[config.mk]
export PLATFORM = asap7
export DESIGN_NAME = dma_copy_engine_flat
export DESIGN_NICKNAME = d
export VERILOG_FILES = /design/src/rtl/dma_copy_engine_pkg.sv /design/src/rtl/dma_copy_engine_if.sv /design/src/rtl/dma_copy_engine_regfile.sv /design/src/rtl/dma_copy_engine.sv /design/src/flat_wrapper.sv
export SDC_FILE = /design/constraint.sdc
export NUM_CORES = 1
export LEC_CHECK = 0
export ABC_CLOCK_PERIOD_IN_PS = 460
export BUFFER_PORTS_ARGS = -buffer_cell BUFx2_ASAP7_75t_R
export CORE_ASPECT_RATIO = 0.5
export CORE_MARGIN = 1.5
export CORE_UTILIZATION = 50
export CORNER = TC
export CTS_CLUSTER_SIZE = 16
export DETAILED_ROUTE_END_ITERATION = 8
export GPL_TIMING_DRIVEN = 0
export HOLD_SLACK_MARGIN = 10.0
export PLACE_DENSITY_LB_ADDON = 0.12
export SETUP_SLACK_MARGIN = 20.0
export SYNTH_ARGS = -nofsm -noshare
export SYNTH_HDL_FRONTEND = slang
export SYNTH_SLANG_ARGS = --single-unit
[constraint.sdc]
# times in ps, capacitances in fF
create_clock -name clk -period 460 [get_ports clk]
set_input_delay 46 -clock clk [delete_from_list [all_inputs] [get_ports clk]]
set_output_delay 46 -clock clk [all_outputs]
set_load 0.5 [all_outputs]
[src/rtl/dma_copy_engine_pkg.sv]
`default_nettype none
// ============================================================================
//  Module   : dma_copy_engine_pkg
//  Purpose  : Shared constants for the word-copy DMA: MMIO register offsets,
//             CTRL/STATUS bit positions and copy-FSM state encodings.
//  Ports    : none (package)
//  Revision : 1.0 - initial release
// ============================================================================
package dma_copy_engine_pkg;

  // MMIO byte offsets inside the 32-byte register window
  localparam logic [4:0] DMA_SRC    = 5'h00;
  localparam logic [4:0] DMA_DST    = 5'h04;
  localparam logic [4:0] DMA_LEN    = 5'h08;
  localparam logic [4:0] DMA_CTRL   = 5'h0C;
  localparam logic [4:0] DMA_STATUS = 5'h10;
  localparam logic [4:0] DMA_CLR    = 5'h14;

  // CTRL / STATUS bit indices
  localparam int CTRL_START  = 0;
  localparam int CTRL_IRQ_EN = 1;
  localparam int STAT_BUSY   = 0;
  localparam int STAT_DONE   = 1;
  localparam int STAT_ERR    = 2;

  // Copy FSM state encoding
  localparam int              ST_W       = 3;
  localparam logic [ST_W-1:0] ST_IDLE    = 3'd0;
  localparam logic [ST_W-1:0] ST_RD_REQ  = 3'd1;
  localparam logic [ST_W-1:0] ST_RD_WAIT = 3'd2;
  localparam logic [ST_W-1:0] ST_WR_REQ  = 3'd3;
  localparam logic [ST_W-1:0] ST_FIN     = 3'd4;

endpackage
`default_nettype wire

[src/rtl/dma_copy_engine_if.sv]
`default_nettype none
// ============================================================================
//  Module   : dma_mmio_if / dma_mem_if
//  Purpose  : dma_mmio_if carries CPU register accesses (s_we, s_re, s_addr,
//             s_wdata in; s_rdata out of the DMA). dma_mem_if carries the DMA's
//             memory requests (m_req, m_we, m_addr, m_wdata out; m_gnt,
//             m_rvalid, m_rdata back from memory).
//             master = side that initiates, slave = side that responds.
//  Revision : 1.0 - initial release
// ============================================================================
interface dma_mmio_if #(
  parameter int DATA_W = 32
);
  logic              s_we;
  logic              s_re;
  logic [4:0]        s_addr;
  logic [DATA_W-1:0] s_wdata;
  logic [DATA_W-1:0] s_rdata;

  modport master (output s_we, s_re, s_addr, s_wdata, input  s_rdata);
  modport slave  (input  s_we, s_re, s_addr, s_wdata, output s_rdata);
endinterface

interface dma_mem_if #(
  parameter int ADDR_W = 32,
  parameter int DATA_W = 32
);
  logic              m_req;
  logic              m_we;
  logic [ADDR_W-1:0] m_addr;
  logic [DATA_W-1:0] m_wdata;
  logic              m_gnt;
  logic              m_rvalid;
  logic [DATA_W-1:0] m_rdata;

  modport master (output m_req, m_we, m_addr, m_wdata, input  m_gnt, m_rvalid, m_rdata);
  modport slave  (input  m_req, m_we, m_addr, m_wdata, output m_gnt, m_rvalid, m_rdata);
endinterface
`default_nettype wire

[src/rtl/dma_copy_engine_regfile.sv]
`default_nettype none
// ============================================================================
//  Module   : dma_copy_engine_regfile
//  Purpose  : MMIO decode and software-visible state of the copy DMA.
//  Ports    : clk, rst_n      clock / async active-low reset
//             mmio            register access port (slave)
//             fin             copy engine finished this cycle
//             src, dst        programmed addresses
//             words           LEN in words (LEN[1:0] dropped)
//             start_ok        accepted START that needs bus traffic
//             busy/done/irq_en status and interrupt enable
//  Revision : 1.0 - initial release
// ============================================================================
module dma_copy_engine_regfile
  import dma_copy_engine_pkg::*;
#(
  parameter int ADDR_W = 32,
  parameter int DATA_W = 32,
  parameter int LEN_W  = 16
) (
  input  logic              clk,
  input  logic              rst_n,
  dma_mmio_if.slave         mmio,
  input  logic              fin,
  output logic [ADDR_W-1:0] src,
  output logic [ADDR_W-1:0] dst,
  output logic [LEN_W-3:0]  words,
  output logic              start_ok,
  output logic              busy,
  output logic              done,
  output logic              irq_en
);

  logic [ADDR_W-1:0] src_q, src_d, dst_q, dst_d;
  logic [LEN_W-1:0]  len_q, len_d;
  logic              irq_en_q, irq_en_d, busy_q, busy_d, done_q, done_d, err_q, err_d;
  logic              wr_src, wr_dst, wr_len, wr_ctrl, wr_clr;
  logic              start_req, misaligned, zero_len;
  logic              unused_re;

  // Reads are side-effect free, so the read strobe carries no information.
  assign unused_re = mmio.s_re;

  assign wr_src  = mmio.s_we && (mmio.s_addr == DMA_SRC);
  assign wr_dst  = mmio.s_we && (mmio.s_addr == DMA_DST);
  assign wr_len  = mmio.s_we && (mmio.s_addr == DMA_LEN);
  assign wr_ctrl = mmio.s_we && (mmio.s_addr == DMA_CTRL);
  assign wr_clr  = mmio.s_we && (mmio.s_addr == DMA_CLR);

  assign words      = len_q[LEN_W-1:2];
  assign misaligned = (src_q[1:0] != 2'b00) || (dst_q[1:0] != 2'b00);
  assign zero_len   = (words == '0);
  assign start_req  = wr_ctrl && mmio.s_wdata[CTRL_START] && !busy_q;
  assign start_ok   = start_req && !misaligned && !zero_len;

  always_comb begin
    src_d    = src_q;
    dst_d    = dst_q;
    len_d    = len_q;
    irq_en_d = irq_en_q;
    busy_d   = busy_q;
    done_d   = done_q;
    err_d    = err_q;
    if (!busy_q) begin
      if (wr_src) src_d = mmio.s_wdata[ADDR_W-1:0];
      if (wr_dst) dst_d = mmio.s_wdata[ADDR_W-1:0];
      if (wr_len) len_d = mmio.s_wdata[LEN_W-1:0];
    end
    if (wr_ctrl) irq_en_d = mmio.s_wdata[CTRL_IRQ_EN];
    // While busy DONE is already 0, so CLR can only scrub a stale ERR.
    if (wr_clr) begin
      err_d = 1'b0;
      if (!busy_q) done_d = 1'b0;
    end
    if (start_req) begin
      if (misaligned) begin
        err_d  = 1'b1;
        done_d = 1'b1;
      end else if (zero_len) begin
        done_d = 1'b1;
      end else begin
        busy_d = 1'b1;
        done_d = 1'b0;
        err_d  = 1'b0;
      end
    end
    // Completion is applied last so it beats a coincident CLR.
    if (fin) begin
      busy_d = 1'b0;
      done_d = 1'b1;
    end
  end

  always_ff @(posedge clk or negedge rst_n) begin
    if (!rst_n) begin
      src_q    <= '0;
      dst_q    <= '0;
      len_q    <= '0;
      irq_en_q <= 1'b0;
      busy_q   <= 1'b0;
      done_q   <= 1'b0;
      err_q    <= 1'b0;
    end else begin
      src_q    <= src_d;
      dst_q    <= dst_d;
      len_q    <= len_d;
      irq_en_q <= irq_en_d;
      busy_q   <= busy_d;
      done_q   <= done_d;
      err_q    <= err_d;
    end
  end

  always_comb begin
    mmio.s_rdata = '0;
    case (mmio.s_addr)
      DMA_SRC:    mmio.s_rdata = DATA_W'(src_q);
      DMA_DST:    mmio.s_rdata = DATA_W'(dst_q);
      DMA_LEN:    mmio.s_rdata = DATA_W'(len_q);
      DMA_CTRL:   mmio.s_rdata[CTRL_IRQ_EN] = irq_en_q;
      DMA_STATUS: begin
        mmio.s_rdata[STAT_BUSY] = busy_q;
        mmio.s_rdata[STAT_DONE] = done_q;
        mmio.s_rdata[STAT_ERR]  = err_q;
      end
      default:    mmio.s_rdata = '0;
    endcase
  end

  assign src    = src_q;
  assign dst    = dst_q;
  assign busy   = busy_q;
  assign done   = done_q;
  assign irq_en = irq_en_q;

endmodule
`default_nettype wire

[src/rtl/dma_copy_engine.sv]
`default_nettype none
// ============================================================================
//  Module   : dma_copy_engine
//  Purpose  : Memory-to-memory word-copy DMA. One word in flight: read the
//             source word, write it to the destination, advance, repeat.
//  Ports    : clk, rst_n  clock / async active-low reset
//             mmio        CPU register port (slave)
//             mem         memory request port (master)
//             irq         level interrupt = DONE & IRQ_EN
//  Revision : 1.0 - initial release
// ============================================================================
module dma_copy_engine
  import dma_copy_engine_pkg::*;
#(
  parameter int ADDR_W = 32,
  parameter int DATA_W = 32,
  parameter int LEN_W  = 16
) (
  input  logic       clk,
  input  logic       rst_n,
  dma_mmio_if.slave  mmio,
  dma_mem_if.master  mem,
  output logic       irq
);

  localparam int RW = LEN_W - 2;

  logic [ADDR_W-1:0] src, dst;
  logic [RW-1:0]     words;
  logic              start_ok, busy, done, irq_en, fin;

  logic [ST_W-1:0]   state_q, state_d;
  logic [ADDR_W-1:0] cur_src_q, cur_src_d, cur_dst_q, cur_dst_d;
  logic [RW-1:0]     remaining_q, remaining_d;
  logic              m_req_q, m_req_d, m_we_q, m_we_d;
  logic [ADDR_W-1:0] m_addr_q, m_addr_d;
  logic [DATA_W-1:0] m_wdata_q, m_wdata_d;

  dma_copy_engine_regfile #(
    .ADDR_W (ADDR_W),
    .DATA_W (DATA_W),
    .LEN_W  (LEN_W)
  ) u_regfile (
    .clk      (clk),
    .rst_n    (rst_n),
    .mmio     (mmio),
    .fin      (fin),
    .src      (src),
    .dst      (dst),
    .words    (words),
    .start_ok (start_ok),
    .busy     (busy),
    .done     (done),
    .irq_en   (irq_en)
  );

  assign fin = (state_q == ST_FIN);
  assign irq = done && irq_en;

  // Request outputs are registered and only change on a grant (or on entry
  // to a request state), so they hold steady while memory stalls.
  always_comb begin
    state_d     = state_q;
    cur_src_d   = cur_src_q;
    cur_dst_d   = cur_dst_q;
    remaining_d = remaining_q;
    m_req_d     = m_req_q;
    m_we_d      = m_we_q;
    m_addr_d    = m_addr_q;
    m_wdata_d   = m_wdata_q;
    case (state_q)
      ST_IDLE: begin
        if (start_ok) begin
          cur_src_d   = src;
          cur_dst_d   = dst;
          remaining_d = words;
          m_req_d     = 1'b1;
          m_we_d      = 1'b0;
          m_addr_d    = src;
          state_d     = ST_RD_REQ;
        end
      end
      ST_RD_REQ: begin
        if (mem.m_gnt) begin
          m_req_d = 1'b0;
          state_d = ST_RD_WAIT;
        end
      end
      ST_RD_WAIT: begin
        if (mem.m_rvalid) begin
          m_wdata_d = mem.m_rdata;
          m_req_d   = 1'b1;
          m_we_d    = 1'b1;
          m_addr_d  = cur_dst_q;
          state_d   = ST_WR_REQ;
        end
      end
      ST_WR_REQ: begin
        if (mem.m_gnt) begin
          cur_src_d   = cur_src_q + ADDR_W'(4);
          cur_dst_d   = cur_dst_q + ADDR_W'(4);
          remaining_d = remaining_q - RW'(1);
          m_we_d      = 1'b0;
          if (remaining_q == RW'(1)) begin
            m_req_d = 1'b0;
            state_d = ST_FIN;
          end else begin
            m_req_d  = 1'b1;
            m_addr_d = cur_src_q + ADDR_W'(4);
            state_d  = ST_RD_REQ;
          end
        end
      end
      ST_FIN:  state_d = ST_IDLE;
      default: state_d = ST_IDLE;
    endcase
  end

  always_ff @(posedge clk or negedge rst_n) begin
    if (!rst_n) begin
      state_q     <= ST_IDLE;
      cur_src_q   <= '0;
      cur_dst_q   <= '0;
      remaining_q <= '0;
      m_req_q     <= 1'b0;
      m_we_q      <= 1'b0;
      m_addr_q    <= '0;
      m_wdata_q   <= '0;
    end else begin
      state_q     <= state_d;
      cur_src_q   <= cur_src_d;
      cur_dst_q   <= cur_dst_d;
      remaining_q <= remaining_d;
      m_req_q     <= m_req_d;
      m_we_q      <= m_we_d;
      m_addr_q    <= m_addr_d;
      m_wdata_q   <= m_wdata_d;
    end
  end

  assign mem.m_req   = m_req_q;
  assign mem.m_we    = m_we_q;
  assign mem.m_addr  = m_addr_q;
  assign mem.m_wdata = m_wdata_q;

endmodule
`default_nettype wire

[src/flat_wrapper.sv]
// flat-port wrapper written by rule: the top's interface ports become plain ports
module dma_copy_engine_flat import dma_copy_engine_pkg::*;
#(
  parameter int ADDR_W = 32,
  parameter int DATA_W = 32,
  parameter int LEN_W  = 16
)
  (clk, rst_n, irq, mmio_s_we, mmio_s_re, mmio_s_addr, mmio_s_wdata, mmio_s_rdata, mem_m_req, mem_m_we, mem_m_addr, mem_m_wdata, mem_m_gnt, mem_m_rvalid, mem_m_rdata);
  dma_mmio_if #(.DATA_W(DATA_W)) mmio_i ();
  dma_mem_if #(.ADDR_W(ADDR_W), .DATA_W(DATA_W)) mem_i ();
  input  logic clk;
  input  logic rst_n;
  output logic irq;
  input wire logic [$bits(mmio_i.s_we)-1:0] mmio_s_we;
  input wire logic [$bits(mmio_i.s_re)-1:0] mmio_s_re;
  input wire logic [$bits(mmio_i.s_addr)-1:0] mmio_s_addr;
  input wire logic [$bits(mmio_i.s_wdata)-1:0] mmio_s_wdata;
  output wire logic [$bits(mmio_i.s_rdata)-1:0] mmio_s_rdata;
  output wire logic [$bits(mem_i.m_req)-1:0] mem_m_req;
  output wire logic [$bits(mem_i.m_we)-1:0] mem_m_we;
  output wire logic [$bits(mem_i.m_addr)-1:0] mem_m_addr;
  output wire logic [$bits(mem_i.m_wdata)-1:0] mem_m_wdata;
  input wire logic [$bits(mem_i.m_gnt)-1:0] mem_m_gnt;
  input wire logic [$bits(mem_i.m_rvalid)-1:0] mem_m_rvalid;
  input wire logic [$bits(mem_i.m_rdata)-1:0] mem_m_rdata;
  assign mmio_i.s_we = mmio_s_we;
  assign mmio_i.s_re = mmio_s_re;
  assign mmio_i.s_addr = mmio_s_addr;
  assign mmio_i.s_wdata = mmio_s_wdata;
  assign mmio_s_rdata = mmio_i.s_rdata;
  assign mem_m_req = mem_i.m_req;
  assign mem_m_we = mem_i.m_we;
  assign mem_m_addr = mem_i.m_addr;
  assign mem_m_wdata = mem_i.m_wdata;
  assign mem_i.m_gnt = mem_m_gnt;
  assign mem_i.m_rvalid = mem_m_rvalid;
  assign mem_i.m_rdata = mem_m_rdata;
  dma_copy_engine #(.ADDR_W(ADDR_W), .DATA_W(DATA_W), .LEN_W(LEN_W)) u_core (.clk(clk), .rst_n(rst_n), .mmio(mmio_i), .mem(mem_i), .irq(irq));
endmodule
[asap7_excerpts/config.mk]
# Excerpt of asap7/config.mk
# A value set with ?= is a default, which the design's own settings replace.
export DONT_USE_CELLS          = *x1p*_ASAP7* *xp*_ASAP7*
export DONT_USE_CELLS          += SDF* ICG*
export MIN_ROUTING_LAYER       ?= M2
export MIN_CLK_ROUTING_LAYER   ?= M4
export MAX_ROUTING_LAYER       ?= M7
[asap7_excerpts/tech.lef]
# Excerpt of asap7/lef/asap7_tech_1x_201209.lef
LAYER M1
  TYPE ROUTING ;
  DIRECTION VERTICAL ;
  PITCH 0.036 ;
  WIDTH 0.018 ;
END M1
LAYER M2
  TYPE ROUTING ;
  DIRECTION HORIZONTAL ;
  WIDTH 0.018 ;
  PITCH 0.045 0.036 ;
END M2
LAYER M3
  TYPE ROUTING ;
  DIRECTION VERTICAL ;
  PITCH 0.036 ;
  WIDTH 0.018 ;
END M3
LAYER M4
  TYPE ROUTING ;
  DIRECTION HORIZONTAL ;
  PITCH 0.048 ;
  WIDTH 0.024 ;
END M4
LAYER M5
  TYPE ROUTING ;
  DIRECTION VERTICAL ;
  PITCH 0.048 ;
  WIDTH 0.024 ;
END M5
LAYER M6
  TYPE ROUTING ;
  DIRECTION HORIZONTAL ;
  PITCH 0.064 ;
  WIDTH 0.032 ;
END M6
LAYER M7
  TYPE ROUTING ;
  DIRECTION VERTICAL ;
  PITCH 0.064 ;
  WIDTH 0.032 ;
  TYPE ROUTING ;
  DIRECTION VERTICAL ;
END M7
# Excerpt of asap7/lef/asap7sc7p5t_28_R_1x_220121a.lef
SITE asap7sc7p5t
  CLASS CORE ;
  SIZE 0.054 BY 0.270 ;
END asap7sc7p5t
[asap7_excerpts/setRC.tcl]
# Excerpt of asap7/setRC.tcl
# kohm/um and fF/um, for estimates until the routed wires are extracted.
set_layer_rc -layer M2 -resistance 4.62311E-02 -capacitance 1.84542E-01
set_layer_rc -layer M3 -resistance 3.63251E-02 -capacitance 1.53955E-01
set_layer_rc -layer M4 -resistance 2.03083E-02 -capacitance 1.89434E-01
set_layer_rc -layer M5 -resistance 1.93005E-02 -capacitance 1.71593E-01
set_layer_rc -layer M6 -resistance 1.18619E-02 -capacitance 1.76146E-01
set_layer_rc -layer M7 -resistance 1.25311E-02 -capacitance 1.47030E-01
set_wire_rc -signal -resistance 3.23151E-02 -capacitance 1.73323E-01
set_wire_rc -clock -resistance 5.13971E-02 -capacitance 1.44549E-01
[asap7_excerpts/cells.lib]
/* Excerpt of the cell library that the flow read, with its values unchanged. Cells: for some kinds
   of gate, the type with the most total area after synthesis (run 1). Some cells of the worst setup
   path after synthesis (run 1) are included. Delay tables are given for some arcs of that path, cut
   to the rows and columns near its slews and loads. Of an arc's conditions, only those that set its
   delay on the path are kept. Further tables are examples, with their first few index points only.
   All files have the units and conditions of the first. Other cells, attributes and tables are
   omitted. */
/* asap7/lib/NLDM/asap7sc7p5t_AO_RVT_TT_nldm_211120.lib.gz */
library (asap7sc7p5t_AO_RVT_TT_nldm_211120) {
  delay_model : table_lookup;
  capacitive_load_unit (1,ff);
  leakage_power_unit : "1pW";
  time_unit : "1ps";
  voltage_unit : "1V";
  nom_temperature : 25;
  nom_voltage : 0.7;
  operating_conditions (PVT_0P7V_25C) {
    process : 1;
    temperature : 25;
    voltage : 0.7;
  }
  lu_table_template (delay_template_7x7_x1) {
    variable_1 : input_net_transition;
    variable_2 : total_output_net_capacitance;
  }
  cell (AO21x1_ASAP7_75t_R) {
    area : 0.08748;
    leakage_power () {
      value : 121.333;
    }
    pin (Y) {
      direction : output;
      function : "(A1 * A2) + (B)";
    }
    pin (A1) {
      direction : input;
      capacitance : 0.556025;
    }
    pin (A2) {
      direction : input;
      capacitance : 0.57002;
    }
    pin (B) {
      direction : input;
      capacitance : 0.570737;
    }
  }
  cell (AOI22x1_ASAP7_75t_R) {
    area : 0.1458;
    pin (Y) {
      direction : output;
      function : "(!A1 * !B1) + (!A1 * !B2) + (!A2 * !B1) + (!A2 * !B2)";
      timing () {
        related_pin : "B1";
        timing_sense : negative_unate;
        timing_type : combinational;
        when : "(!A1 * A2 * B2)";
        cell_rise (delay_template_7x7_x1) {
          index_1 ("20, 40");
          index_2 ("0.72, 1.44");
          values ( \
            "16.6124, 19.5234", \
            "20.7776, 24.1448" \
          );
        }
      }
    }
    pin (A1) {
      direction : input;
      capacitance : 1.07125;
    }
    pin (A2) {
      direction : input;
      capacitance : 1.20547;
    }
    pin (B1) {
      direction : input;
      capacitance : 0.977455;
    }
    pin (B2) {
      direction : input;
      capacitance : 1.12135;
    }
  }
}
/* asap7/lib/NLDM/asap7sc7p5t_INVBUF_RVT_TT_nldm_220122.lib.gz */
library (asap7sc7p5t_INVBUF_RVT_TT_nldm_211120) {
  lu_table_template (delay_template_7x7_x1) {
    variable_1 : input_net_transition;
    variable_2 : total_output_net_capacitance;
  }
  cell (BUFx6f_ASAP7_75t_R) {
    area : 0.1458;
    pin (Y) {
      direction : output;
      function : "A";
      timing () {
        related_pin : "A";
        timing_sense : positive_unate;
        timing_type : combinational;
        cell_fall (delay_template_7x7_x1) {
          index_1 ("10, 20, 40");
          index_2 ("5.76, 11.52");
          values ( \
            "19.9362, 23.7036", \
            "23.4789, 27.2467", \
            "29.6023, 33.501" \
          );
        }
      }
    }
    pin (A) {
      direction : input;
      capacitance : 1.20287;
    }
  }
  cell (INVx1_ASAP7_75t_R) {
    area : 0.04374;
    leakage_power () {
      value : 51.1588;
    }
    pin (Y) {
      direction : output;
      function : "!A";
    }
    pin (A) {
      direction : input;
      capacitance : 0.619928;
    }
  }
}
/* asap7/lib/NLDM/asap7sc7p5t_OA_RVT_TT_nldm_211120.lib.gz */
library (asap7sc7p5t_OA_RVT_TT_nldm_211120) {
  lu_table_template (delay_template_7x7_x1) {
    variable_1 : input_net_transition;
    variable_2 : total_output_net_capacitance;
  }
  cell (OA21x2_ASAP7_75t_R) {
    area : 0.10206;
    pin (Y) {
      direction : output;
      function : "(A1 * B) + (A2 * B)";
      timing () {
        related_pin : "A2";
        timing_sense : positive_unate;
        timing_type : combinational;
        cell_fall (delay_template_7x7_x1) {
          index_1 ("10, 20, 40");
          index_2 ("1.44, 2.88");
          values ( \
            "25.1128, 28.5773", \
            "28.2634, 31.7266", \
            "34.282, 37.7652" \
          );
        }
      }
    }
    pin (A1) {
      direction : input;
      capacitance : 0.554684;
    }
    pin (A2) {
      direction : input;
      capacitance : 0.584891;
    }
    pin (B) {
      direction : input;
      capacitance : 0.572654;
    }
  }
}
/* asap7/lib/NLDM/asap7sc7p5t_SEQ_RVT_TT_nldm_220123.lib */
library (asap7sc7p5t_SEQ_RVT_TT_nldm_220123) {
  lu_table_template (delay_template_7x7) {
    variable_1 : input_net_transition;
    variable_2 : total_output_net_capacitance;
  }
  power_lut_template (passive_power_template_7x1) {
    variable_1 : input_transition_time;
  }
  cell (DFFASRHQNx1_ASAP7_75t_R) {
    area : 0.37908;
    leakage_power () {
      value : 288.555;
    }
    pin (QN) {
      direction : output;
      function : "IQN";
      timing () {
        related_pin : "CLK";
        timing_sense : non_unate;
        timing_type : rising_edge;
        cell_fall (delay_template_7x7) {
          index_1 ("5, 10, 20");
          index_2 ("2.88, 5.76");
          values ( \
            "67.2161, 80.6453", \
            "68.9454, 82.3745", \
            "72.3062, 85.7377" \
          );
        }
      }
    }
    pin (CLK) {
      direction : input;
      capacitance : 0.462899;
      internal_power () {
        when : "(!D * !RESETN * !SETN * !QN)";
        rise_power (passive_power_template_7x1) {
          index_1 ("5, 10, 20");
          values ( \
            "0.267014, 0.264108, 0.259228" \
          );
        }
      }
    }
    pin (D) {
      direction : input;
      capacitance : 0.561679;
    }
    pin (RESETN) {
      direction : input;
      capacitance : 0.73979;
    }
    pin (SETN) {
      direction : input;
      capacitance : 1.07945;
    }
    ff (IQN,IQNN) {
      clear : "!SETN";
      clocked_on : "CLK";
      next_state : "!D";
      preset : "!RESETN";
    }
  }
}
/* asap7/lib/NLDM/asap7sc7p5t_SIMPLE_RVT_TT_nldm_211120.lib.gz */
library (asap7sc7p5t_SIMPLE_RVT_TT_nldm_211120) {
  lu_table_template (delay_template_7x7_x1) {
    variable_1 : input_net_transition;
    variable_2 : total_output_net_capacitance;
  }
  cell (NOR2x1_ASAP7_75t_R) {
    area : 0.08748;
    leakage_power () {
      value : 82.0628;
    }
    pin (Y) {
      direction : output;
      function : "(!A * !B)";
    }
    pin (A) {
      direction : input;
      capacitance : 1.00136;
    }
    pin (B) {
      direction : input;
      capacitance : 1.01718;
    }
  }
  cell (OR5x1_ASAP7_75t_R) {
    area : 0.11664;
    pin (Y) {
      direction : output;
      function : "(A) + (B) + (C) + (D) + (E)";
      timing () {
        related_pin : "D";
        timing_sense : positive_unate;
        timing_type : combinational;
        cell_fall (delay_template_7x7_x1) {
          index_1 ("20, 40");
          index_2 ("2.88, 5.76");
          values ( \
            "59.6515, 71.5095", \
            "63.1926, 75.0521" \
          );
        }
      }
    }
    pin (A) {
      direction : input;
      capacitance : 0.516661;
    }
    pin (B) {
      direction : input;
      capacitance : 0.469667;
    }
    pin (C) {
      direction : input;
      capacitance : 0.468006;
    }
    pin (D) {
      direction : input;
      capacitance : 0.468636;
    }
    pin (E) {
      direction : input;
      capacitance : 0.505944;
    }
  }
}
After elaboration in Yosys (flattened, before gate mapping)
Index checks and enable logic that the tools add are counted.
Word-level totals
  flip-flop bits (word level): 231
  latch bits: 0
  memory bits (writable): 0
  bits in read-only memories: 0
  input bits: 75
  output and inout port bits: 99
  memories kept: 0
Operators by class
  $add $sub $neg: 3
  multipliers: 0
  divide/modulo/power cells: 0
  $lt $le $gt $ge: 0
  eq/ne operators: 18
  shift operators: 0
  multiplexer cells: 45
  bitwise logic cells: 1
  reductions and logical operators: 35
Operator list (number)
  $mux W32: 7
  $pmux W32 S2: 2
  $pmux W32 S3: 1
  $pmux W29 S3: 1
  $add A32 B3 Y32 const B: 2
  $mux W14: 2
  $pmux W14 S2: 1
  $mux W1: 20
  $mux W3: 5
  $eq A14 B1 Y1 const B: 1
  $logic_not A14 Y1: 1
  $sub A14 B1 Y14 const B: 1
  $pmux W1 S4: 3
  $pmux W3 S4: 1
  $eq A5 B4 Y1 const B: 2
  $eq A5 B5 Y1 const B: 2
  $logic_and A1 B1 Y1: 10
  $reduce_and A2 Y1: 5
  $reduce_and A5 Y1: 2
  $ne A2 B2 Y1 const B: 4
  $reduce_and A4 Y1: 2
  $reduce_bool A2 Y1: 4
  $eq A3 B2 Y1 const B: 2
  $ne A2 B1 Y1 const B: 3
  other kinds (14): 18

Logic depth before layout (Yosys ltp)
Gate-level depths: netlist (run 1).
  word-level depth: 8
  depth in mapped cells: 9

By module
A second synthesis (run 1) with hierarchy kept.
Unflattened totals
  cells, all modules: 1459
  area total of the unflattened synthesis: 199.265 µm²
By module, submodules not included
  dma_copy_engine: times used 1, cells an instance 1008, area each 136.046 µm², seq. area each 55.725 µm²
  dma_copy_engine_regfile: times used 1, cells an instance 451, area each 63.219 µm², seq. area each 31.843 µm²

Least setup slack after synthesis (run 1)
Ideal clock, no wire load.
  kind: flip-flop to flip-flop
  from: register u_core.cur_src_q[7]
  to: register u_core.m_addr_q[24] (netlist: u_core.mem.m_addr[24])
  library setup time: 28.5 ps
  data arrival time: 347.9 ps
  required time: 431.5 ps
  path slack: 83.6 ps
  cell stages (with the launch flop): 8
  period minus slack after synthesis: 376.4 ps
  cell sequence: DFFASRHQNx1 > OR3x1 > OR5x1 > BUFx6f > OR4x1 > OA21x2 > OR3x1 > AOI22x1
Between the ends
  word-level cells in the longest chain between the ends: 4
RTL lines
  from (decl): line dma_copy_engine.sv:33  | logic [ADDR_W-1:0] cur_src_q, cur_src_d, cur_dst_q, cur_dst_d;
  from (signal assigned): line dma_copy_engine.sv:131  | cur_src_q <= cur_src_d;
  $add A32 B3 Y32: line dma_copy_engine.sv:109  | m_addr_d = cur_src_q + ADDR_W'(4);
  $mux W32: line dma_copy_engine.sv:104  | if (remaining_q == RW'(1)) begin
  $mux W32: line dma_copy_engine.sv:99  | if (mem.m_gnt) begin
  $pmux W32 S3: line dma_copy_engine.sv:71  | case (state_q)
  to (signal assigned): line dma_copy_engine.sv:136  | m_addr_q <= m_addr_d;
  to (decl): line dma_copy_engine.sv:36  | logic [ADDR_W-1:0] m_addr_q, m_addr_d;
No other way between the ends. The select of a mux whose other input is x is not followed.
A chain may end at the register's enable or synchronous reset.

Final worst setup path (run 1)
  from: register u_core.cur_src_q[3]
  to: register u_core.m_addr_q[24] (netlist: u_core.mem.m_addr[24])
The elaborated chain is that of the path after synthesis.

Cells and area after synthesis (run 1), for the excerpt's cell types
Instances and area
  DFFASRHQNx1: number 231, area of all instances 87.567 µm²
  AO21x1: number 184, area of all instances 16.096 µm²
  NOR2x1: number 144, area of all instances 12.597 µm²
  INVx1: number 149, area of all instances 6.517 µm²
  OA21x2: number 63, area of all instances 6.430 µm²
  AOI22x1: number 20, area of all instances 2.916 µm²
  OR5x1: number 10, area of all instances 1.166 µm²
  BUFx6f: number 2, area of all instances 0.292 µm²
  types not in the excerpt (24): number 486, area of all instances 52.707 µm²
  all cells: number 1289, area of all instances 186.289 µm²

Worst setup path after synthesis (run 1), arc by arc
Ideal clock, no wire load.
Start of the path
  kind: flip-flop to flip-flop
  launch clock arrival: 0.0 ps
Arc by arc
  DFFASRHQNx1: timing arc CLK -> QN, edge in and out rise -> fall, slew at the input 0.0 ps, fanout 6, load capacitance 4.38 fF, cell delay 72.5 ps
  OR3x1: timing arc A -> Y, edge in and out fall -> fall, slew at the input 47.7 ps, fanout 7, load capacitance 4.21 fF, cell delay 51.2 ps
  OR5x1: timing arc D -> Y, edge in and out fall -> fall, slew at the input 35.2 ps, fanout 5, load capacitance 3.40 fF, cell delay 64.5 ps
  BUFx6f: timing arc A -> Y, edge in and out fall -> fall, slew at the input 35.1 ps, fanout 10, load capacitance 7.52 fF, cell delay 29.3 ps
  OR4x1: timing arc C -> Y, edge in and out fall -> fall, slew at the input 14.0 ps, fanout 5, load capacitance 3.17 fF, cell delay 49.6 ps
  OA21x2: timing arc A2 -> Y, edge in and out fall -> fall, slew at the input 30.7 ps, fanout 1, load capacitance 0.55 fF, cell delay 29.4 ps
  OR3x1: timing arc C -> Y, edge in and out fall -> fall, slew at the input 9.2 ps, fanout 2, load capacitance 2.10 fF, cell delay 35.2 ps
  AOI22x1: timing arc B1 -> Y, edge in and out fall -> rise, slew at the input 21.1 ps, fanout 1, load capacitance 0.56 fF, cell delay 16.2 ps
At the end point
  data arrival time: 347.9 ps
  required time: 431.5 ps
  path slack: 83.6 ps

==> metrics.cfg, run 1 <==
[timing]
worstMarginPinSlew_ps = 189
timing.fmax_mhz = 2410
finalSetupViolations = 0
fin_crit_sh_pct = 90.0
slew_headroom_pct = 41.0
tns_ps = 0
fin_skew_ps = 10.7
slew_violations = 0
worst_slack_ps = 45.8
hold_viol = 0
rsz0062_at_grt = false
fin_crit_ps = 414

[synth]
synthAdderAreaFrac_pct = 0
ys_seq_elements = 231
syn_avg_cell_area_um2 = 0.145
yosysUniqueCellTypes = 32
yosys.area_share.simple_pct = 16.3
synth_compound_area_share_pct = 28.5
synth_comb_area_leader = compound AO/OA/AOI/OAI gates
synth_area_um2 = 186
synth-xor-area-share_pct = 1.03
synthCells = 1289
seq_area_frac_synth_pct = 47.0
ys.flop_type = DFFASRHQNx1
ys_warn_count = 1
async_flop_share_pct = 100

[finish]
final_util_pct = 62.5
final_cell_area_um2 = 230
num_antenna_cells = 0
layout-drive-gt1-share_pct = 32.6
seq_area_um2 = 87.6
syn2layout_area_growth_pct = 23.5
fin_cells = 1979
n_fill_cell = 1953
multiInputGateArea_um2 = 85.4
fin_nets = 1928

[detailed_routing]
detail_route.first_pass.iterations = 4
drtIter0Drc = 427
drtAntennaViolNets = 0
wirelength_mm = 5.48
m3_length_mm = 2.54
drc = 0
vias = 15700
wl_m4_um = 855
routedWlPerCell_um = 2.77
m2_length_mm = 1.89
viasPerCell = 7.93

[worst_setup_path]
cp-start-kind = flop
critPathKind = reg2reg
timing.critical_path.mode_cell = OR5x1
crit_path_max_fanout = 10
end_kind = flop
crit_buf_inv = 1
path_cells = OR5x1 -> OR5x1 -> BUFx6f -> OR4x1 -> OA21x2 -> OR3x1 -> AOI22x1
critical_path.startpoint = u_core.cur_src_q[3]
worst-endpoint-arrival_ps = 477
r2r-start = u_core.cur_src_q[3]
slowest_stage = DFFASRHQNx1
max_stage_delay_ps = 81
cpLargestDelayFamily = simple AND/OR/NAND/NOR gates
required_ps = 522

[clock_tree]
cts-htree-levels = 1
cts.sinks = 231
clock_tree.buffer_depth = 3
numCtsBuffers = 18
cts_resized = 0
cts-root-buf = BUFx8
cts_tree = built
clock_latency_ps = 90
clk_pin_slew_ps = 14

[placement]
dpl-instance-area_um2 = 214
pre_cts_ws_ps = 55.3
portBuffers = 172
routabilityCongestion = 0.631
dpl.cell_count = 1820
hpwl_mm = 4.03

[global_route]
grt_pass1_wl_mm = 8.21
grt-ovfl-total = 0
grt_max_degree = 73
grt_pass1_vias = 14300
grt_usage_pct = 12.7

[floorplan]
die_y_um = 16.6
num_rows = 50
die_x_um = 30.3
io_pins = 174
die_area_um2 = 504
coreArea_um2 = 368
start_util_pct = 50.6

[power]
p_int_mw = 1.73
switching_share_pct = 40.7
seq_power_share_pct = 32.8
leakagePower_nw = 174
pwr-share-clk_pct = 16.5
p_per_area_nw_per_um2 = 12600
switchingPower_mw = 1.18
combinationalPowerShare_pct = 50.7
vdd.ir_drop.worst_uv = 6140

[run_status]
outcome = completed

[min_path]
min_from = mmio_s_wdata[9]
holdCritPathClass = in2reg

[run]
max-cap-violations = 0

-- registers in the layout, summed over array words and instances (netlist names), 3 cells and up --
signal                  flops
u_core.cur_dst_q           32
u_core.cur_src_q           32
u_core.mem.m_addr          32
u_core.mem.m_wdata         32
u_core.u_regfile.dst       32
u_core.u_regfile.src       32
u_core.u_regfile.len_q     16
u_core.remaining_q         14
u_core.state_q              3
-- Yosys cell counts, types with 11 or more instances --
| library cell | n | share of area (%) |
|---|---|---|
| AND2x2 | 25 | 1.2 |
| AND3x1 | 22 | 1.0 |
| AND4x1 | 11 | 0.60 |
| AO21x1 | 184 | 8.6 |
| AO22x1 | 15 | 1.1 |
| AO32x1 | 11 | 0.69 |
| AOI21x1 | 49 | 3.1 |
| AOI22x1 | 20 | 1.6 |
| BUFx2 | 89 | 3.5 |
| DFFASRHQNx1 | 231 | 47 |
| INVx1 | 149 | 3.5 |
| NAND2x1 | 29 | 1.4 |
| NOR2x1 | 144 | 6.8 |
| OA211x2 | 25 | 1.6 |
| OA21x2 | 63 | 3.5 |
| OA222x2 | 24 | 2.3 |
| OA22x2 | 16 | 1.3 |
| OAI21x1 | 19 | 1.2 |
| OAI22x1 | 39 | 3.1 |
| OR2x2 | 14 | 0.66 |
| OR3x1 | 40 | 1.9 |
| OR4x1 | 28 | 1.5 |
| XNOR2x2 | 12 | 1.0 |
-- final timing paths --
check,end,slack (ps),depth (start not counted)
worst max register to register,u_core.mem.m_addr[24],46,7
min in group asynchronous,u_core.mem.m_wdata[6],26,5
max in group asynchronous,u_core.u_regfile.src[13],274,7
worst max-delay path,u_core.mem.m_addr[24],46,7
worst min register to register,u_core.mem.m_addr[23],57,1
worst min-delay path,u_core.u_regfile.dst[9],14,4
-- per-layer routing --
metal | global-route usage [%] | share of wire, % | vias to the layer above
M7 | 0 | 0 | -
M6 | 0 | 0.073 | 0
M1 | - | - | 5403
M3 | 24.7 | 46 | 1519
M4 | 4.43 | 16 | 192
M5 | 2.58 | 3.4 | 6
M2 | 30.5 | 34 | 8575
-- timing repair --
action	in CTS	in global routing
setup buffers	0	0
endpoints found under the hold margin	162	0
hold buffers	139	0
-- logic make-up after synthesis --
kind of cell | after synthesis
AOI/OAI and AO/OA | 473
xor gates and xnor gates | 12
buffers and inverters | 240
DFF | 231
other | 1
and+or+nand+nor | 332
-- worst register-to-register path, stage delays in order, from the launching register on --
cell	delay, ps
DFFASRHQNx1	81
OR5x1	64
OR5x1	70
BUFx6f	35
OR4x1	54
OA21x2	32
OR3x1	37
AOI22x1	17
-- layout make-up --
type / instances / area share, %
Sequential cell: 231 / 38.1
Tap cell: 126 / 1.60
Clock inverter: 1 / 0.152
Buffer: 91 / 2.95
Timing Repair Buffer: 314 / 10.5
Multi-Input combinational cell: 817 / 37.1
Inverter: 149 / 2.83
Clock buffer: 19 / 2.46
Tie cell: 231 / 4.39
-- stage by stage --
step / hold slack, ps / power [mW]
CTS: 10.3 / 2.89
detailed placement: 50.9 / 2.39
finish: 13.6 / 2.91
global placement: 56.8 / 2.38
floorplan: 24.8 / 2.04
global route: 10.9 / 2.99
-- cells in the final DEF (no fill, tap or decap), types with 28 or more instances in the layout --
| cell | instances |
|---|---|
| AO21x1 | 184 |
| AOI21x1 | 49 |
| BUFx2 | 399 |
| DFFASRHQNx1 | 231 |
| INVx1 | 149 |
| NAND2x1 | 29 |
| NOR2x1 | 144 |
| OA21x2 | 63 |
| OAI22x1 | 39 |
| OR3x1 | 40 |
| OR4x1 | 28 |
| TIEHIx1 | 231 |
-- power by group through the flow --
stage	sequential [mW]	clock [mW]	combinational, mW
after CTS	0.952	0.483	1.46
after global routing	0.964	0.501	1.53
after floorplan	0.939	0	1.11
final	0.955	0.480	1.48
after global placement	0.965	0	1.41
after detailed placement	0.963	0	1.43
Note: power is estimated with default switching activity, not from simulation.
==> run 2: changes to the inputs <==
Settings changed: CORE_ASPECT_RATIO 0.5 to 0.8, CTS_BUF_LIST set to BUFx4_ASAP7_75t_R BUFx8_ASAP7_75t_R.
==> run 2 against run 1 <==
  * First-iteration DRC count grew 22%
  * Non-clock buffer count rose by 17
  * Fmax hardly changed
  * Highest routed layer unchanged
  * Clock power increased by 12%
  * Via count is 1.9% higher
  * Global-route usage grew 0.31 points
  * Hold slack gained 0.74 ps
==> metrics.cfg, run 2 (same netlist as run 1, synthesis figures left out) <==
[run_status]
outcome = completed

[worst_setup_path]
crit_path_max_fanout = 10  ; unchanged
worst-endpoint-arrival_ps = 479  ; +3 ps
critical_path.startpoint = u_core.u_regfile.len_q[2]
r2r-start = u_core.u_regfile.len_q[2]
cp-start-kind = flop
required_ps = 525  ; +2 ps
end_kind = flop
critPathKind = reg2reg
r2r_cells = 8  ; +1

[finish]
layout-drive-gt1-share_pct = 34.4  ; +1.7 points
syn2layout_area_growth_pct = 25.0
multiInputGateArea_um2 = 85.4  ; unchanged
fin_nets = 1956  ; +1.5%
final_cell_area_um2 = 233  ; +1.2%
num_antenna_cells = 0  ; unchanged
final_common_cell = BUFx2
n_fill_cell = 1992  ; +2.0%
seq_area_um2 = 87.6  ; unchanged
layout_common_cells = BUFx2 (417), DFFASRHQNx1 (231), TIEHIx1 (231)

[timing]
fin_skew_ps = 8.70  ; -2.03 ps
slew_violations = 0  ; unchanged
slew_headroom_pct = 11.5  ; -29 points
worstMarginPinSlew_ps = 283  ; +94.3 ps
fin_crit_ps = 414  ; +0.277 ps
finalSetupViolations = 0  ; unchanged
fin_crit_sh_pct = 90.1  ; about the same
worst_slack_ps = 45.5  ; -0.277 ps
hold_viol = 0  ; unchanged
rsz0062_at_grt = false
timing.fmax_mhz = 2410  ; about the same

[floorplan]
start_util_pct = 50.8  ; +0.23 points
num_rows = 63  ; +26%
die_y_um = 20.3  ; +22%
die_area_um2 = 498  ; -1.3%
coreArea_um2 = 366  ; -0.45%
io_pins = 174  ; unchanged
die_x_um = 24.6  ; -19%

[power]
vdd.ir_drop.worst_uv = 6020  ; -1.9%
total_power_mw = 2.98  ; +2.3%
p_per_area_nw_per_um2 = 12800  ; +1.0%
leakagePower_nw = 176  ; +1.1%

[placement]
pre_cts_ws_ps = 54.3  ; -1.07 ps
portBuffers = 172  ; unchanged
hpwl_mm = 3.98  ; -1.2%
dpl-instance-area_um2 = 214  ; -0.20%
routabilityCongestion = 0.619  ; -2.0%

[clock_tree]
clock_tree.buffer_depth = 3  ; unchanged
cts_tree = built
clk_pin_slew_ps = 15  ; about the same
cts-htree-levels = 1  ; unchanged
clock_latency_ps = 88  ; about the same
numCtsBuffers = 29  ; +11
cts-root-buf = BUFx8
cts.sinks = 231  ; unchanged
cts_setup_buffers = 0  ; unchanged

[global_route]
grt_pass1_wl_mm = 8.17  ; -0.48%
grt_pass1_vias = 13800  ; -3.2%
grt-ovfl-total = 0  ; unchanged
grt_usage_pct = 13.0  ; +0.31 points
grt_max_degree = 97  ; +33%

[min_path]
min_from = mem_m_rdata[19]
holdCritPathClass = in2reg
min_path_cells = 4  ; unchanged

[detailed_routing]
drc = 0  ; unchanged
drtAntennaViolNets = 0  ; unchanged
wirelength_mm = 5.55  ; +1.3%
drtIter0Drc = 519  ; +22%
viasPerCell = 7.89  ; -0.52%
detail_route.first_pass.iterations = 4  ; unchanged
routedWlPerCell_um = 2.74  ; -1.1%
vias = 16000  ; +1.9%

[run]
max-cap-violations = 0  ; unchanged

## run 2: cell count changes in the layout (fill, tap and decap cells not counted), moves of 4 or more
cell     previous run  this run
BUFx16f            16         0
BUFx2             399       417
BUFx4               0         6
BUFx8               4        40
INVx2               0         4
## run 2: timing repair
| item | 4_1_cts | 5_1_grt |
|---|---|---|
| resized for setup | 0 | 0 |
| hold buffers | 148 | 9 |
| hold endpoints to repair | 167 | 11 |
## run 2: path summary, 6_finish.rpt
path	slack, ps	endpoint
min in group asynchronous	26	u_core.mem.m_wdata[15]
max in group asynchronous	309	u_core.cur_src_q[4]
worst max-delay path	46	u_core.cur_src_q[10]
worst max register to register	46	u_core.cur_src_q[10]
worst min-delay path	14	u_core.mem.m_wdata[19]
worst min register to register	57	u_core.mem.m_addr[26]
## run 2: report_power, final
group	internal (mW)	switching (mW)
registers	0.801	0.155
clock network	0.312	0.225
logic	0.676	0.807
total	1.79	1.19
## run 2: per-stage QoR
step	hold WS [ps]	instances	setup TNS, ps	utilization [%]
global route	10.1	2027	0	63.5
finish	14.4	2027	0	63.5
floorplan	24.8	1519	0	-
CTS	10.1	2018	0	63.4
global placement	56.7	1817	-1308	58.0
detailed placement	55.5	1819	0	58.3
## run 2: critical path, stage by stage, from the launching register on
cell and delay (ps):
DFFASRHQNx1 80, AND4x1 41, AND4x1 43, OR4x1 22, BUFx2 30, AO21x1 34, BUFx2 41, BUFx2 54
OA22x2 38
## run 2: layer usage
layer	wire, um	global-route usage, %	vias up
M1	-	-	5479
M7	0	0	-
M2	1940	32.7	8742
M3	2490	24.0	1578
M4	940	4.85	189
M6	2	0	0
M5	179	2.50	4
## run 2: layout make-up
type | instances | area share (%)
clock inverter | 6 | 0.194
inverter | 149 | 2.80
multi-input combinational | 817 | 36.7
tie | 231 | 4.34
clock buffer | 45 | 3.19
buffer | 91 | 2.91
sequential | 231 | 37.6
tap | 126 | 1.58
timing repair buffer | 331 | 10.7
==> run 3: changes to the inputs <==
Settings changed: ABC_CLOCK_PERIOD_IN_PS 460 to 520.
Clock period 460 ps to 520 ps, I/O delays scaled along.
==> run 3 against run 2 <==
  * Sequential power shrank 12%
  * Flip-flop and latch count is the same
  * Sequential share of layout area grew 0.25 points
  * Core utilization shrank 0.42 points
  * Clock power shrank 12%
  * First-iteration DRC count shrank 1.2%
  * Final cell count shrank 1.0%
  * Power shrank 12%
  * Critical path depth shrank 1
  * Clock skew grew 0.43 ps
  * Combinational power shrank 13%
==> metrics.cfg, run 3 (same netlist as run 1, synthesis figures left out) <==
[clock_tree]
cts_resized = 0  ; unchanged
numCtsBuffers = 29  ; unchanged
cts_tree = built
clock_latency_ps = 89  ; about the same
clock_tree.buffer_depth = 3  ; unchanged
clk_pin_slew_ps = 16  ; about the same
cts.sinks = 231  ; unchanged
cts-htree-levels = 1  ; unchanged
cts_setup_buffers = 0  ; unchanged
cts-root-buf = BUFx8

[worst_setup_path]
cp-start-kind = flop
max_stage_delay_ps = 82  ; +3 ps
path_cells = OR3x1 -> OR5x1 -> BUFx6f -> OR4x1 -> OA21x2 -> OR3x1 -> AOI22x1
reg2reg_to = u_core.mem.m_addr[24]
r2r-start = u_core.cur_src_q[7]
worst-endpoint-arrival_ps = 475  ; -5 ps
slowest_stage = DFFASRHQNx1
required_ps = 584  ; +59 ps
r2r_setup_slack_ps = 109  ; +64 ps
crit_path_max_fanout = 10  ; unchanged
r2r_cells = 7  ; -1
timing.critical_path.mode_cell = OR3x1
end_kind = flop
critPathKind = reg2reg

[min_path]
holdCritPathClass = in2reg
min_path_cells = 3  ; -1
hold-path-endpoint = u_core.u_regfile.irq_en
min_from = mmio_s_we

[timing]
hold_viol = 0  ; unchanged
slew_headroom_pct = 13.3  ; +1.7 points
slew_violations = 0  ; unchanged
fin_skew_ps = 9.13  ; +0.433 ps
tns_ps = 0  ; unchanged
rsz0062_at_grt = false
fin_crit_sh_pct = 78.9  ; -11 points
worst_slack_ps = 109  ; +63.9 ps
fin_crit_ps = 411  ; -3.92 ps
worstMarginPinSlew_ps = 278  ; -5.57 ps
timing.fmax_mhz = 2440  ; +0.96%
finalSetupViolations = 0  ; unchanged

[detailed_routing]
routedWlPerCell_um = 2.75  ; +0.32%
drc = 0  ; unchanged
drtIter0Drc = 513  ; -1.2%
wirelength_mm = 5.51  ; -0.72%
detail_route.first_pass.iterations = 5  ; +1
viasPerCell = 7.87  ; -0.20%
drtAntennaViolNets = 0  ; unchanged
vias = 15800  ; -1.2%

[placement]
pre_cts_ws_ps = 114  ; +60.0 ps
hpwl_mm = 3.98  ; unchanged
portBuffers = 172  ; unchanged
routabilityCongestion = 0.619  ; unchanged

[global_route]
grt-ovfl-total = 0  ; unchanged
grt_usage_pct = 12.9  ; -0.073 points
grt_pass1_wl_mm = 8.13  ; -0.50%
grt_max_degree = 97  ; unchanged
grt_pass1_vias = 13800  ; -0.61%

[floorplan]
die_area_um2 = 498  ; unchanged
num_rows = 63  ; unchanged
coreArea_um2 = 366  ; unchanged
start_util_pct = 50.8  ; unchanged
die_x_um = 24.6  ; unchanged
die_y_um = 20.3  ; unchanged
io_pins = 174  ; unchanged

[power]
p_per_area_nw_per_um2 = 11300  ; -12%
leakagePower_nw = 174  ; -0.87%
total_power_mw = 2.62  ; -12%
vdd.ir_drop.worst_uv = 5330  ; -11%

[run]
max-cap-violations = 0  ; unchanged

[finish]
num_antenna_cells = 0  ; unchanged
fin_nets = 1935  ; -1.1%
layout-drive-gt1-share_pct = 33.6  ; -0.73 points
final_util_pct = 63.1  ; -0.42 points
final_common_cell = BUFx2
layout_common_cells = BUFx2 (396), DFFASRHQNx1 (231), TIEHIx1 (231)
syn2layout_area_growth_pct = 24.2

[run_status]
outcome = completed

## run 3: cell types whose count changed in the layout (fill, tap and decap cells not counted)
cell   before  now
BUFx2     417  396
## run 3: repair_timing
action | 4_1_cts | 5_1_grt
hold buffers | 135 | 1
endpoints found under the hold margin | 167 | 1
setup endpoints to repair | 0 | 0
## run 3: metrics by stage
step                hold slack (ps)  cell area [um2]  std cells
floorplan                      30.8              196       1519
global placement               56.7              213       1817
detailed placement             56.6              214       1819
CTS                            10.9              231       2005
global route                   10.2              231       2006
finish                         14.2              231       2006
## run 3: worst max-delay path by stage
stage                                    startpoint               endpoint  slack [ps]  cells after the start
after floorplan                 u_core.cur_src_q[7]  u_core.mem.m_addr[24]         144                      7
after global placement                        rst_n  u_core.mem.m_addr[11]          37                      1
after detailed placement        u_core.cur_src_q[7]  u_core.mem.m_addr[24]         114                      7
after CTS                       u_core.cur_src_q[7]  u_core.mem.m_addr[24]         114                      7
after global routing      u_core.u_regfile.len_q[2]   u_core.cur_src_q[10]         104                      8
final                           u_core.cur_src_q[7]  u_core.mem.m_addr[24]         109                      7
## run 3: critical path, delay by kind of cell, from the launching register on
family / cells / cell delay, ps
flops: 1 / 82
buf+inv: 1 / 33
compound gates: 2 / 51
simple gates: 4 / 219
## run 3: final cells by class
cell class / instances / area [um2]
fillers: 1997 / 135
flip-flops and latches: 231 / 87.6
multi-input cells: 817 / 85.4
repair buffers: 310 / 23.4
tie cells: 231 / 10.1
clock buffers: 45 / 7.44
plain buffers: 91 / 6.78
inverters: 149 / 6.52
well taps: 126 / 3.67
clock inverters: 6 / 0.452
## run 3: metal layers
metal,part of all wire [%],wire length (um),vias to the layer above,GRT usage (%)
M7,0,0,-,0
M2,35,1940,8594,32.5
M6,0,0,0,0
M3,45,2460,1557,23.8
M4,17,927,204,4.85
M5,3.4,187,2,2.54
M1,-,-,5437,-
## run 3: where the power goes
group / total (mW) / switching, mW / internal, mW
Sequential: 0.845 / 0.137 / 0.708
Combinational: 1.29 / 0.710 / 0.585
Clock: 0.475 / 0.199 / 0.276
Total: 2.62 / 1.05 / 1.57
